## src/rtl/kgp_pkg.sv

```systemverilog
// Shared KGP-RISC definitions: pc_control encodings, fetch FSM states, opcode constants and
// sign-extension helpers for branch immediates.
package kgp_pkg;

    localparam logic [3:0] PC_SEQ    = 4'b0000;
    localparam logic [3:0] PC_B      = 4'b0001;
    localparam logic [3:0] PC_BR     = 4'b0010;
    localparam logic [3:0] PC_CND_LO = 4'b0011;
    localparam logic [3:0] PC_CND_HI = 4'b1010;
    localparam logic [3:0] PC_CALL   = 4'b1011;
    localparam logic [3:0] PC_RET    = 4'b1100;

    typedef enum logic [1:0] {
        ST_IDLE,
        ST_FETCH,
        ST_ISSUE
    } fetch_state_e;

    localparam logic [5:0] OPC_ALU    = 6'h00;
    localparam logic [5:0] OPC_ALUI   = 6'h01;
    localparam logic [5:0] OPC_LDST   = 6'h02;
    localparam logic [5:0] OPC_BRANCH = 6'h03;
    localparam logic [5:0] OPC_CALL   = 6'h04;
    localparam logic [5:0] OPC_RET    = 6'h05;

    function automatic logic [31:0] sext16(input logic [15:0] v);
        return {{16{v[15]}}, v};
    endfunction

    function automatic logic [31:0] sext26(input logic [25:0] v);
        return {{6{v[25]}}, v};
    endfunction

endpackage

```

## src/rtl/kgp_ras.sv

```systemverilog
// Circular return-address stack: push on full overwrites the oldest entry, pop on empty is a no-op.
module kgp_ras
    import kgp_pkg::*;
#(
    parameter int DEPTH = 4
) (
    input  logic        clk,
    input  logic        rst,
    input  logic        push_i,
    input  logic        pop_i,
    input  logic [31:0] data_i,
    output logic [31:0] top_o,
    output logic        empty_o,
    output logic        full_o
);
    localparam int PW = $clog2(DEPTH);
    localparam int CW = $clog2(DEPTH + 1);

    logic [31:0]   mem_q [DEPTH];
    logic [PW-1:0] wr_ptr_q;
    logic [PW-1:0] top_ptr;
    logic [CW-1:0] cnt_q;

    assign top_ptr = (wr_ptr_q == '0) ? PW'(DEPTH - 1) : wr_ptr_q - 1'b1;
    assign top_o   = mem_q[top_ptr];
    assign empty_o = (cnt_q == '0);
    assign full_o  = (cnt_q == CW'(DEPTH));

    always_ff @(posedge clk) begin
        if (push_i) begin
            mem_q[wr_ptr_q] <= data_i;
        end
    end

    // The count saturates at DEPTH so a wrapped stack still reports full rather than empty.
    always_ff @(posedge clk) begin
        if (rst) begin
            wr_ptr_q <= '0;
            cnt_q    <= '0;
        end else if (push_i) begin
            wr_ptr_q <= (wr_ptr_q == PW'(DEPTH - 1)) ? '0 : wr_ptr_q + 1'b1;
            if (!full_o) begin
                cnt_q <= cnt_q + 1'b1;
            end
        end else if (pop_i && !empty_o) begin
            wr_ptr_q <= top_ptr;
            cnt_q    <= cnt_q - 1'b1;
        end
    end

endmodule

```

## src/rtl/kgp_fetch_unit.sv

```systemverilog
// KGP-RISC instruction fetch front-end: PC register, fetch/issue FSM, next-PC selection and
// CALL/RET linkage. Define KGP_FETCH_RAS_EN for a RAS_DEPTH-entry return stack instead of one link register.
module kgp_fetch_unit
    import kgp_pkg::*;
#(
    parameter logic [31:0] RESET_PC  = 32'h0000_0000,
    parameter int          RAS_DEPTH = 4
) (
    input  logic        clk,
    input  logic        rst,
    output logic        imem_req,
    output logic [31:0] imem_addr,
    input  logic        imem_ack,
    input  logic [31:0] imem_rdata,
    output logic        instr_valid,
    output logic [31:0] instruction,
    output logic [31:0] pc,
    input  logic        instr_ready,
    input  logic [3:0]  pc_control,
    input  logic [31:0] br_target,
    output logic [31:0] link_addr,
    output logic        illegal_pc,
    output logic        ras_err
);
    fetch_state_e state_q;
    logic [31:0]  pc_q, pc_d, instruction_q, seq, ret_target;
    logic         imem_req_q, instr_valid_q, illegal_q, illegal_d;
    logic         retire, do_call, do_ret;

    assign seq     = pc_q + 32'd4;
    assign retire  = (state_q == ST_ISSUE) && instr_ready;
    assign do_call = retire && (pc_control == PC_CALL);
    assign do_ret  = retire && (pc_control == PC_RET);

`ifdef KGP_FETCH_RAS_EN
    logic [31:0] ras_top;
    logic        ras_empty, ras_err_q, unused_ras_full;

    kgp_ras #(.DEPTH(RAS_DEPTH)) u_ras (
        .clk     (clk),
        .rst     (rst),
        .push_i  (do_call),
        .pop_i   (do_ret),
        .data_i  (seq),
        .top_o   (ras_top),
        .empty_o (ras_empty),
        .full_o  (unused_ras_full)
    );

    assign ret_target = ras_empty ? RESET_PC : ras_top;

    always_ff @(posedge clk) begin
        if (rst) ras_err_q <= 1'b0;
        else     ras_err_q <= do_ret && ras_empty;
    end
    assign ras_err = ras_err_q;
`else
    logic [31:0] link_q;
    logic        unused_cfg;

    assign unused_cfg = ^RAS_DEPTH;
    assign ret_target = link_q;
    assign ras_err    = 1'b0;

    always_ff @(posedge clk) begin
        if (rst)          link_q <= '0;
        else if (do_call) link_q <= seq;
    end
`endif

    always_comb begin
        pc_d      = seq;
        illegal_d = 1'b0;
        case (pc_control)
            PC_SEQ:        pc_d = seq;
            PC_B, PC_CALL: pc_d = seq + (sext26(instruction_q[25:0]) << 2);
            PC_BR:         pc_d = br_target & 32'hFFFF_FFFC;
            PC_RET:        pc_d = ret_target;
            default: begin
                if (pc_control > PC_RET) illegal_d = 1'b1;
                else                     pc_d = seq + (sext16(instruction_q[15:0]) << 2);
            end
        endcase
    end

    // IDLE exists only so imem_req stays low through reset and rises the cycle after.
    always_ff @(posedge clk) begin
        if (rst) begin
            state_q       <= ST_IDLE;
            pc_q          <= RESET_PC;
            imem_req_q    <= 1'b0;
            instr_valid_q <= 1'b0;
            instruction_q <= '0;
            illegal_q     <= 1'b0;
        end else begin
            illegal_q <= 1'b0;
            case (state_q)
                ST_IDLE: begin
                    state_q    <= ST_FETCH;
                    imem_req_q <= 1'b1;
                end
                ST_FETCH: if (imem_ack) begin
                    instruction_q <= imem_rdata;
                    instr_valid_q <= 1'b1;
                    imem_req_q    <= 1'b0;
                    state_q       <= ST_ISSUE;
                end
                ST_ISSUE: if (instr_ready) begin
                    pc_q          <= pc_d;
                    illegal_q     <= illegal_d;
                    instr_valid_q <= 1'b0;
                    imem_req_q    <= 1'b1;
                    state_q       <= ST_FETCH;
                end
                default: state_q <= ST_IDLE;
            endcase
        end
    end

    assign imem_req    = imem_req_q;
    assign imem_addr   = pc_q;
    assign pc          = pc_q;
    assign instr_valid = instr_valid_q;
    assign instruction = instruction_q;
    assign link_addr   = seq;
    assign illegal_pc  = illegal_q;

endmodule

```

## config.mk

```make
export PLATFORM = asap7
export DESIGN_NAME = kgp_fetch_unit
export DESIGN_NICKNAME = d
export VERILOG_FILES = /design/src/rtl/kgp_pkg.sv /design/src/rtl/kgp_ras.sv /design/src/rtl/kgp_fetch_unit.sv
export SDC_FILE = /design/constraint.sdc
export NUM_CORES = 1
export LEC_CHECK = 0
export BUFFER_PORTS_ARGS = -buffer_cell BUFx2_ASAP7_75t_R
export CORE_ASPECT_RATIO = 0.7
export CORE_MARGIN = 1.2
export CORE_UTILIZATION = 50
export CORNER = BC
export CTS_BUF_LIST = BUFx2_ASAP7_75t_R
export CTS_CLUSTER_DIAMETER = 30
export DETAILED_ROUTE_END_ITERATION = 16
export HOLD_SLACK_MARGIN = 12.0
export PLACE_DENSITY = 0.74
export SETUP_SLACK_MARGIN = 2.0
export SKIP_LAST_GASP = 1
export SLEW_MARGIN = 20
export SYNTH_ARGS = -nofsm -noshare
export SYNTH_HDL_FRONTEND = slang
export SYNTH_SLANG_ARGS = --single-unit
```

## constraint.sdc

```tcl
# times in ps, capacitances in fF
create_clock -name clk -period 700 [get_ports clk]
set_clock_uncertainty 10 [all_clocks]
set_input_delay 140 -clock clk [delete_from_list [all_inputs] [get_ports clk]]
set_output_delay 140 -clock clk [all_outputs]
set_load 3 [all_outputs]
```

==> flow_summary.ini, run 1 <==
[timing]
max_slew.worst_pin.slew_ps = 234
slew_viol_final = 0
relSlewSlack = 0.270
setup_tns_ps = 0
timing.final.ws_setup_ps = 98.2
fin_crit_sh = 0.860
setup_violations = 0
rsz0062_at_grt = false
fmaxAchievable_mhz = 1660
period_needed_ps = 602
hold_viol_final = 0

[synthesis]
syn_area_per_cell_um2 = 0.115
synth-main-ff-cell = DFFHQNx1
synth_area_leaders = DFFHQNx1 21%, OA211x2 8.6%, NAND2x1 6.8%, XNOR2x2 6.3%, BUFx2 6.3%
ys_ff_latch = 101
syn_inst = 1244
synth_common_cells = 134 x INVx1, 123 x BUFx2, 111 x NAND2x1
synth_nets = 1318
synthArstFlopShare = 0
ys_seq_area_frac = 0.206
synth_top_area_cell = DFFHQNx1
syn_area_um2 = 143
netlist.area_leader.share = 0.206
yosys_warnings = 1
synth_cell_type_count = 41
synthMostInstantiatedCell = INVx1

[floorplanning]
initial_utilization = 0.516
dieArea_um2 = 374
core-area_um2 = 277
ioPinCount = 204
row_count = 51
die_w_um = 22.6
die_y_um = 16.5

[power_and_ir_drop]
power_leakage_nw = 105
powerDensity_mw_per_mm2 = 3520
irDropWorstVdd_mv = 1.71

[critical_path]
worst_r2r_path_depth = 13
startpoint = imem_addr[2]$_SDFFE_PP0P_
worstSetupPathType = register to output port
cp.arrival_ps = 452
reg2reg_slack_ps = 155
worst_setup_path_endpoint = link_addr[21]
r2r-start = imem_addr[2]$_SDFFE_PP0P_
crit_required_ps = 550
r2r-end = imem_addr[30]$_SDFFE_PP0P_
end_kind = output port
crit_fanout = 25
startpoint_type = register

[grt]
globalRoutem3Util = 0.220
m2_usage = 0.321
grt_pass1_wl_um = 6000
grt_max_degree = 96
grtUsageTotal = 0.124
grt_overflow = 0
grt_busiest_layer = M2
m4_usage = 0.0413
grt_pass1_vias = 10900

[cts]
clock-root-buffer = BUFx2
cts_buffer_depth = 2
cts_hold_buf = 0
cts_resized = 0
cts_tree = done
htreeDepth = 3
numClockSinks = 101
clock_latency_ps = 59
cts_setup_buffers = 0
cts_buffers = 9
clkTransAtPathRegs_ps = 44

[placed_design]
port_buffers = 200
gp_congestion = 0.605
place_ws_ps = 171
hpwl_um = 2950

[drt]
routed_via_density = 8.82
wl_um = 4010
dr.pass1.iters = 4
vias = 12700
wl_per_cell_um = 2.79
ant_nets = 0
drt_iter0_markers = 464
route.detailed.drc = 0

[layout]
nNetsFinal = 1405
drive_gt1_frac = 0.424
final_util = 0.552
areaGrowthSynthToFinish_pct = 7.09
diodes = 0

[status]
status = completed

[worst_hold_path]
min_path_type = register to register

[flow_run]
maxCapViolations = 0
## flip-flops by register name, indices dropped and copies added, names as in the netlist
name	flops
state_q	2
instr_valid	1
imem_req	1
link_q	32
instruction	32
illegal_pc	1
imem_addr	32
## layout by cell type (no fill, tap or decap), drive strengths merged, types with 9 or more instances in the layout
| master | synthesis | final |
|---|---|---|
| OA211 | 105 | 105 |
| DFFHQN | 101 | 101 |
| NOR3 | 9 | 9 |
| AO21 | 60 | 60 |
| AND4 | 29 | 29 |
| NOR2 | 34 | 34 |
| MAJ | 16 | 16 |
| OR2 | 30 | 30 |
| OR5 | 15 | 15 |
| AOI21 | 22 | 22 |
| OAI21 | 32 | 32 |
| AND5 | 13 | 13 |
| OA21 | 77 | 77 |
| AND2 | 28 | 28 |
| NAND2 | 111 | 111 |
| BUF | 129 | 214 |
| XNOR2 | 56 | 56 |
| OR4 | 29 | 29 |
| AND3 | 34 | 34 |
| INV | 136 | 141 |
| OR3 | 66 | 66 |
| OA31 | 13 | 13 |
| AO221 | 50 | 50 |
## cell type report
class / count / area [µm²]
timing repair buffer: 205 / 15.0
inverter: 136 / 5.99
clock inverter: 7 / 1.22
sequential: 101 / 29.5
tap: 102 / 2.97
fill: 1489 / 124
multi-input combinational: 877 / 97.8
tie: 1 / 0.0437
clock buffer: 9 / 0.656
## per-layer routing
layer	share of wire	wire length, µm
M7	0	0
M6	0	0
M5	0.031	124
M4	0.15	583
M3	0.43	1740
M2	0.39	1560
## worst min-delay path by stage
stage / start / endpoint / slack, ps / cells past startpoint
floorplan: imem_addr[0]$_SDFFE_PP0P_ / imem_addr[0]$_SDFFE_PP0P_ / 37 / 2
global placement: imem_addr[0]$_SDFFE_PP0P_ / imem_addr[0]$_SDFFE_PP0P_ / 38 / 2
detailed placement: imem_addr[1]$_SDFFE_PP0P_ / imem_addr[1]$_SDFFE_PP0P_ / 39 / 2
CTS: imem_addr[0]$_SDFFE_PP0P_ / imem_addr[0]$_SDFFE_PP0P_ / 41 / 2
global route: imem_addr[0]$_SDFFE_PP0P_ / imem_addr[0]$_SDFFE_PP0P_ / 43 / 2
finish: instr_valid$_SDFFE_PP0P_ / instr_valid$_SDFFE_PP0P_ / 41 / 2
## logic make-up (layout without fill, tap and decap cells)
family	Yosys count	in the layout	synth area share
adder cells (fa/ha/maj)	18	18	0.0175
buffers and inverters	265	357	0.110
AND/OR/NAND/NOR	401	401	0.263
other	1	1	0.000306
XOR/XNOR	63	63	0.0707
flip-flops	101	101	0.206
AO/OA/AOI/OAI	395	395	0.332
## per-stage QoR
stage | cells | power (W) | cell area, µm² | hold WS [ps]
6_report | 1438 | 0.000538 | 153 | 40.7
3_3_place_gp | 1422 | 0.000418 | 151 | 38.4
5_1_grt | 1438 | 0.000552 | 153 | 42.5
2_1_floorplan | 1244 | 0.000388 | 143 | 37.1
4_1_cts | 1438 | 0.000536 | 153 | 40.9
3_5_place_dp | 1422 | 0.000419 | 151 | 38.5
## critical path, stage by stage, from the launching register on
cell	delay, ps
DFFHQNx1	69
OR5x1	39
BUFx3	24
OR4x1	85
OR3x1	61
NAND2x1	40
INVx1	25
BUFx2	24
## power breakdown
group / switching [W] / leakage [nW] / internal [W]
combinational: 0.0000904 / 87.1 / 0.0000798
clock: 0.0000954 / 1.06 / 0.0000296
sequential: 0.0000143 / 16.6 / 0.000229
(Power assumes the default switching activity.)
==> run 2: changes to the inputs <==
--- a/config.mk
+++ b/config.mk
@@ -6,15 +6,17 @@
 export NUM_CORES = 1
 export LEC_CHECK = 0
 export BUFFER_PORTS_ARGS = -buffer_cell BUFx2_ASAP7_75t_R
+export CELL_PAD_IN_SITES_DETAIL_PLACEMENT = 1
+export CELL_PAD_IN_SITES_GLOBAL_PLACEMENT = 2
 export CORE_ASPECT_RATIO = 0.7
 export CORE_MARGIN = 1.2
-export CORE_UTILIZATION = 50
+export CORE_UTILIZATION = 39
 export CORNER = BC
 export CTS_BUF_LIST = BUFx2_ASAP7_75t_R
 export CTS_CLUSTER_DIAMETER = 30
 export DETAILED_ROUTE_END_ITERATION = 16
 export HOLD_SLACK_MARGIN = 12.0
-export PLACE_DENSITY = 0.74
+export PLACE_DENSITY = 0.95
 export SETUP_SLACK_MARGIN = 2.0
 export SKIP_LAST_GASP = 1
 export SLEW_MARGIN = 20
==> flow_summary.ini, run 2 (synthesized netlist as in run 1, its figures left out) <==
[status]
status = completed

[power_and_ir_drop]
swShare = 0.374
switching_power_w = 0.000202
combPwrFrac = 0.318
powerDensity_mw_per_mm2 = 3510
p_clk_frac = 0.232
p_int_w = 0.000338
irDropWorstVdd_mv = 1.17
sequentialPowerShare = 0.451
finalPower_w = 0.000540
power_leakage_nw = 105

[layout]
multi_input_area_um2 = 97.8
drive_gt1_frac = 0.425
final_cell_mix = 209 x BUFx2, 133 x INVx1, 111 x NAND2x1, 105 x OA211x2, 101 x DFFHQNx1
final_cells = 1454
seq_area_um2 = 29.5
diodes = 0
fillCellCount = 2388
areaGrowthSynthToFinish_pct = 7.48
nNetsFinal = 1407
final_common_cell = BUFx2
final_util = 0.430

[drt]
drt_iter0_markers = 355
vias = 12800
routed_via_density = 8.80
ant_nets = 0
dr.pass1.iters = 4
route.detailed.drc = 0
wl_per_cell_um = 3.02
wl_um = 4390

[cts]
cts_hold_buf = 0
clkTransAtPathRegs_ps = 47
htreeDepth = 3
clock_latency_ps = 61
numClockSinks = 101
cts_buffer_depth = 2
cts_setup_buffers = 0
cts_resized = 0
cts_tree = done
cts_buffers = 9
clock-root-buffer = BUFx2

[critical_path]
crit_path_max_incr_delay_ps = 75
cpMostUsedCell = BUFx3
crit_required_ps = 550
slowest_stage = OR4x1
crit_fanout = 21
end_kind = output port
path_cells = OR5x1 -> BUFx3 -> OR4x1 -> BUFx3 -> NOR3x1 -> OR2x2 -> INVx1 -> BUFx2
worstSetupPathType = register to output port
startpoint_type = register
cp.arrival_ps = 459

[floorplanning]
initial_utilization = 0.400
row_count = 58
die_y_um = 18.4
dieArea_um2 = 466
core-area_um2 = 358
die_w_um = 25.3
ioPinCount = 204

[placed_design]
gp_congestion = 0.594
hpwl_um = 3290
placedCellCount = 1438
port_buffers = 200

[timing]
setup_tns_ps = 0
hold-worst-slack_ps = 40.9
max_slew.worst_pin.slew_ps = 228
slew_viol_final = 0
setup_violations = 0
relSlewSlack = 0.287
fin_crit_sh = 0.869
rsz0062_at_grt = false
fmaxAchievable_mhz = 1640
hold_viol_final = 0
period_needed_ps = 609

[flow_run]
maxCapViolations = 0

[grt]
grtUsageTotal = 0.110
grt_max_degree = 65
grt_pass1_wl_um = 6510
grt_pass1_vias = 11500
grt_overflow = 0

[worst_hold_path]
min_path_type = register to register
==> run 2: cell types whose count changed in the layout (fill, tap and decap cells not counted) <==
cell | before | now
BUFx3 | 5 | 7
CKINVDCx5p33 | 1 | 2
CKINVDCx6p67 | 1 | 0
INVx5 | 2 | 1
INVx6 | 1 | 2
==> run 2: per-layer routing <==
layer | up-vias | GRT usage | wire, µm
M1 | 4624 | - | -
M2 | 7110 | 0.279 | 1820
M3 | 914 | 0.204 | 1960
M4 | 145 | 0.0279 | 471
M5 | 2 | 0.0237 | 138
M6 | 0 | 0 | 0
M7 | - | 0 | 0
==> run 2: power groups by stage <==
| stage | Clock [W] | Sequential, W | Combinational, W |
|---|---|---|---|
| final | 0.000125 | 0.000243 | 0.000172 |
| after global routing | 0.000134 | 0.000245 | 0.000178 |
| after CTS | 0.000127 | 0.000243 | 0.000171 |
| after detailed placement | 0 | 0.000251 | 0.000171 |
| after global placement | 0 | 0.000251 | 0.000169 |
| after floorplan | 0 | 0.000244 | 0.000143 |
==> run 2: layout make-up <==
| class | instances | area share |
|---|---|---|
| Timing Repair Buffer | 207 | 0.0988 |
| Inverter | 136 | 0.0390 |
| Clock buffer | 9 | 0.00427 |
| Multi-Input combinational cell | 877 | 0.636 |
| Tap cell | 116 | 0.0220 |
| Tie cell | 1 | 0.000285 |
| Clock inverter | 7 | 0.00787 |
| Sequential cell | 101 | 0.192 |
==> run 2: path summary, 6_finish.rpt <==
kind | start | end | slack [ps] | cells past startpoint
worst max-delay path | imem_addr[2]$_SDFFE_PP0P_ | link_addr[27] | 91 | 8
worst min-delay path | imem_addr[1]$_SDFFE_PP0P_ | imem_addr[1]$_SDFFE_PP0P_ | 41 | 2
worst max register to register | imem_addr[2]$_SDFFE_PP0P_ | imem_addr[30]$_SDFFE_PP0P_ | 166 | 13
worst min register to register | imem_addr[1]$_SDFFE_PP0P_ | imem_addr[1]$_SDFFE_PP0P_ | 41 | 2
==> run 2: metrics by stage <==
step	setup WS [ps]	instance area (µm²)
after floorplan	280	143
after global placement	176	152
after detailed placement	174	152
after CTS	98.4	154
after global routing	77.3	154
final	91.5	154
==> run 2: critical path, delay by kind of cell (launching register included) <==
kind	cells	cell delay, ps
buffers and inverters	4	135
flip-flops	1	70
AND/OR/NAND/NOR	4	160
==> run 3: changes to the inputs <==
--- a/config.mk
+++ b/config.mk
@@ -16,10 +16,12 @@
 export CTS_CLUSTER_DIAMETER = 30
 export DETAILED_ROUTE_END_ITERATION = 16
 export HOLD_SLACK_MARGIN = 12.0
-export PLACE_DENSITY = 0.95
+export PLACE_DENSITY = 0.87
 export SETUP_SLACK_MARGIN = 2.0
 export SKIP_LAST_GASP = 1
 export SLEW_MARGIN = 20
 export SYNTH_ARGS = -nofsm -noshare
 export SYNTH_HDL_FRONTEND = slang
+export SYNTH_HIERARCHICAL = 1
+export SYNTH_MINIMUM_KEEP_SIZE = 0
 export SYNTH_SLANG_ARGS = --single-unit
==> flow_summary.ini, run 3 <==
[status]
status = completed

[floorplanning]
row_count = 58
initial_utilization = 0.400
core-area_um2 = 358
die_w_um = 25.3
dieArea_um2 = 466
die_y_um = 18.4
ioPinCount = 204

[grt]
grt_pass1_wl_um = 6600
m2_usage = 0.284
grt_busiest_layer = M2
grt_max_degree = 65
grt_pass1_vias = 11400
globalRoutem3Util = 0.203
grt_overflow = 0
grtUsageTotal = 0.111
m4_usage = 0.0357

[worst_hold_path]
worstHoldEndpoint = imem_addr[1]$_SDFFE_PP0P_
min_from = imem_addr[1]$_SDFFE_PP0P_
hold_depth = 2
min_path_type = register to register

[drt]
wl_per_cell_um = 3.05
ant_nets = 0
route.detailed.drc = 0
routed_via_density = 8.65
dr.pass1.iters = 4
drt_iter0_markers = 350
wl_um = 4430
vias = 12600

[placed_design]
hpwl_um = 3320
gp_congestion = 0.599
port_buffers = 200

[layout]
final_cell_mix = 209 x BUFx2, 133 x INVx1, 111 x NAND2x1, 105 x OA211x2, 101 x DFFHQNx1
drive_gt1_frac = 0.425
nNetsFinal = 1407
areaGrowthSynthToFinish_pct = 7.81
final_common_cell = BUFx2
diodes = 0

[synthesis]
synth_area_leaders = DFFHQNx1 21%, OA211x2 8.6%, NAND2x1 6.8%, XNOR2x2 6.3%, BUFx2 6.3%
ys_seq_area_frac = 0.206
netlist.area_leader.share = 0.206
synth_common_cells = 134 x INVx1, 123 x BUFx2, 111 x NAND2x1
synthArstFlopShare = 0
synth_nets = 1318
yosys_warnings = 32
syn_inst = 1244
synth_cell_type_count = 41
synthMostInstantiatedCell = INVx1
syn_area_um2 = 143
ys_ff_latch = 101
synth_top_area_cell = DFFHQNx1
syn_area_per_cell_um2 = 0.115
synth-main-ff-cell = DFFHQNx1

[timing]
rsz0062_at_grt = false
fin_crit_sh = 0.845
max_slew.worst_pin.slew_ps = 264
period_needed_ps = 592
hold_viol_final = 0
setup_violations = 0
fmaxAchievable_mhz = 1690
relSlewSlack = 0.174
setup_tns_ps = 0
slew_viol_final = 0

[cts]
clock_latency_ps = 63
cts_buffer_depth = 2
htreeDepth = 3
clock-root-buffer = BUFx2
cts_hold_buf = 0
clkTransAtPathRegs_ps = 46
cts_tree = done
cts_resized = 0
cts_buffers = 9
cts_setup_buffers = 0
numClockSinks = 101

[power_and_ir_drop]
powerDensity_mw_per_mm2 = 3540
finalPower_w = 0.000546
irDropWorstVdd_mv = 1.19
power_leakage_nw = 105

[critical_path]
r2r-end = imem_addr[30]$_SDFFE_PP0P_
slowest_stage = OR4x1
path_cells = OR5x1 -> BUFx3 -> OR4x1 -> OR3x1 -> NAND2x1 -> INVx1 -> BUFx2
worstSetupPathType = register to output port
r2r-start = imem_addr[2]$_SDFFE_PP0P_
end_kind = output port
crit_fanout = 19
crit_required_ps = 550
worst_r2r_path_depth = 13
crit_path_max_incr_delay_ps = 76
reg2reg_slack_ps = 161
cp.arrival_ps = 442
startpoint_type = register

[flow_run]
maxCapViolations = 0
[run 3: cell counts after synthesis]
No cell type changed its count.
[run 3: per-layer routing]
metal  part of all wire  wire, µm
M5                0.030       135
M6                    0         0
M2                 0.44      1930
M4                0.099       439
M3                 0.43      1920
M7                    0         0
[run 3: cell families after synthesis]
kind of cell               count (synthesis)  share of synthesized area
xor gates and xnor gates                  63                     0.0707
DFF                                      101                      0.206
buffers and inverters                    265                      0.110
other                                      1                   0.000306
AOI/OAI and AO/OA                        395                      0.332
adders and majority gates                 18                     0.0175
and+or+nand+nor                          401                      0.263
[run 3: area by class of cell]
type,instances,area (µm²)
Fill cell,2409,204
Timing Repair Buffer,207,15.2
Inverter,136,5.99
Sequential cell,101,29.5
Multi-Input combinational cell,877,97.8
Clock buffer,9,0.656
Tie cell,1,0.0437
Clock inverter,7,1.68
Tap cell,116,3.38
[run 3: per-stage QoR]
step                      hold WS, ps  instance area, µm²  setup WS (ps)  instances   util
after floorplan                  37.1                 143            280       1244      -
after global placement           38.3                 152            182       1438  0.424
after detailed placement         38.6                 152            178       1438  0.424
after CTS                        40.9                 154            109       1454  0.431
after global routing             42.0                 154           87.2       1454  0.431
final                            40.9                 154            108       1454  0.431
[run 3: power breakdown]
part	switching, W	internal [W]	leakage (nW)
registers	0.0000142	0.000229	16.6
clock network	0.000100	0.0000312	1.14
logic	0.0000914	0.0000799	87.3
[run 3: worst max-delay path by stage]
stage	from	to	cells past startpoint
final	imem_addr[2]$_SDFFE_PP0P_	link_addr[21]	7
after floorplan	imem_addr[2]$_SDFFE_PP0P_	imem_addr[27]$_SDFFE_PP0P_	14
after global routing	imem_addr[2]$_SDFFE_PP0P_	link_addr[21]	7
after CTS	imem_addr[2]$_SDFFE_PP0P_	link_addr[21]	7
after detailed placement	imem_addr[2]$_SDFFE_PP0P_	imem_addr[27]$_SDFFE_PP0P_	13
after global placement	imem_addr[2]$_SDFFE_PP0P_	imem_addr[27]$_SDFFE_PP0P_	13
[run 3: worst max-delay path, delay by kind of cell (launching register included)]
kind                   cells  cell delay [ps]
AND/OR/NAND/NOR            4              211
flip-flops                 1               70
buffers and inverters      3               74
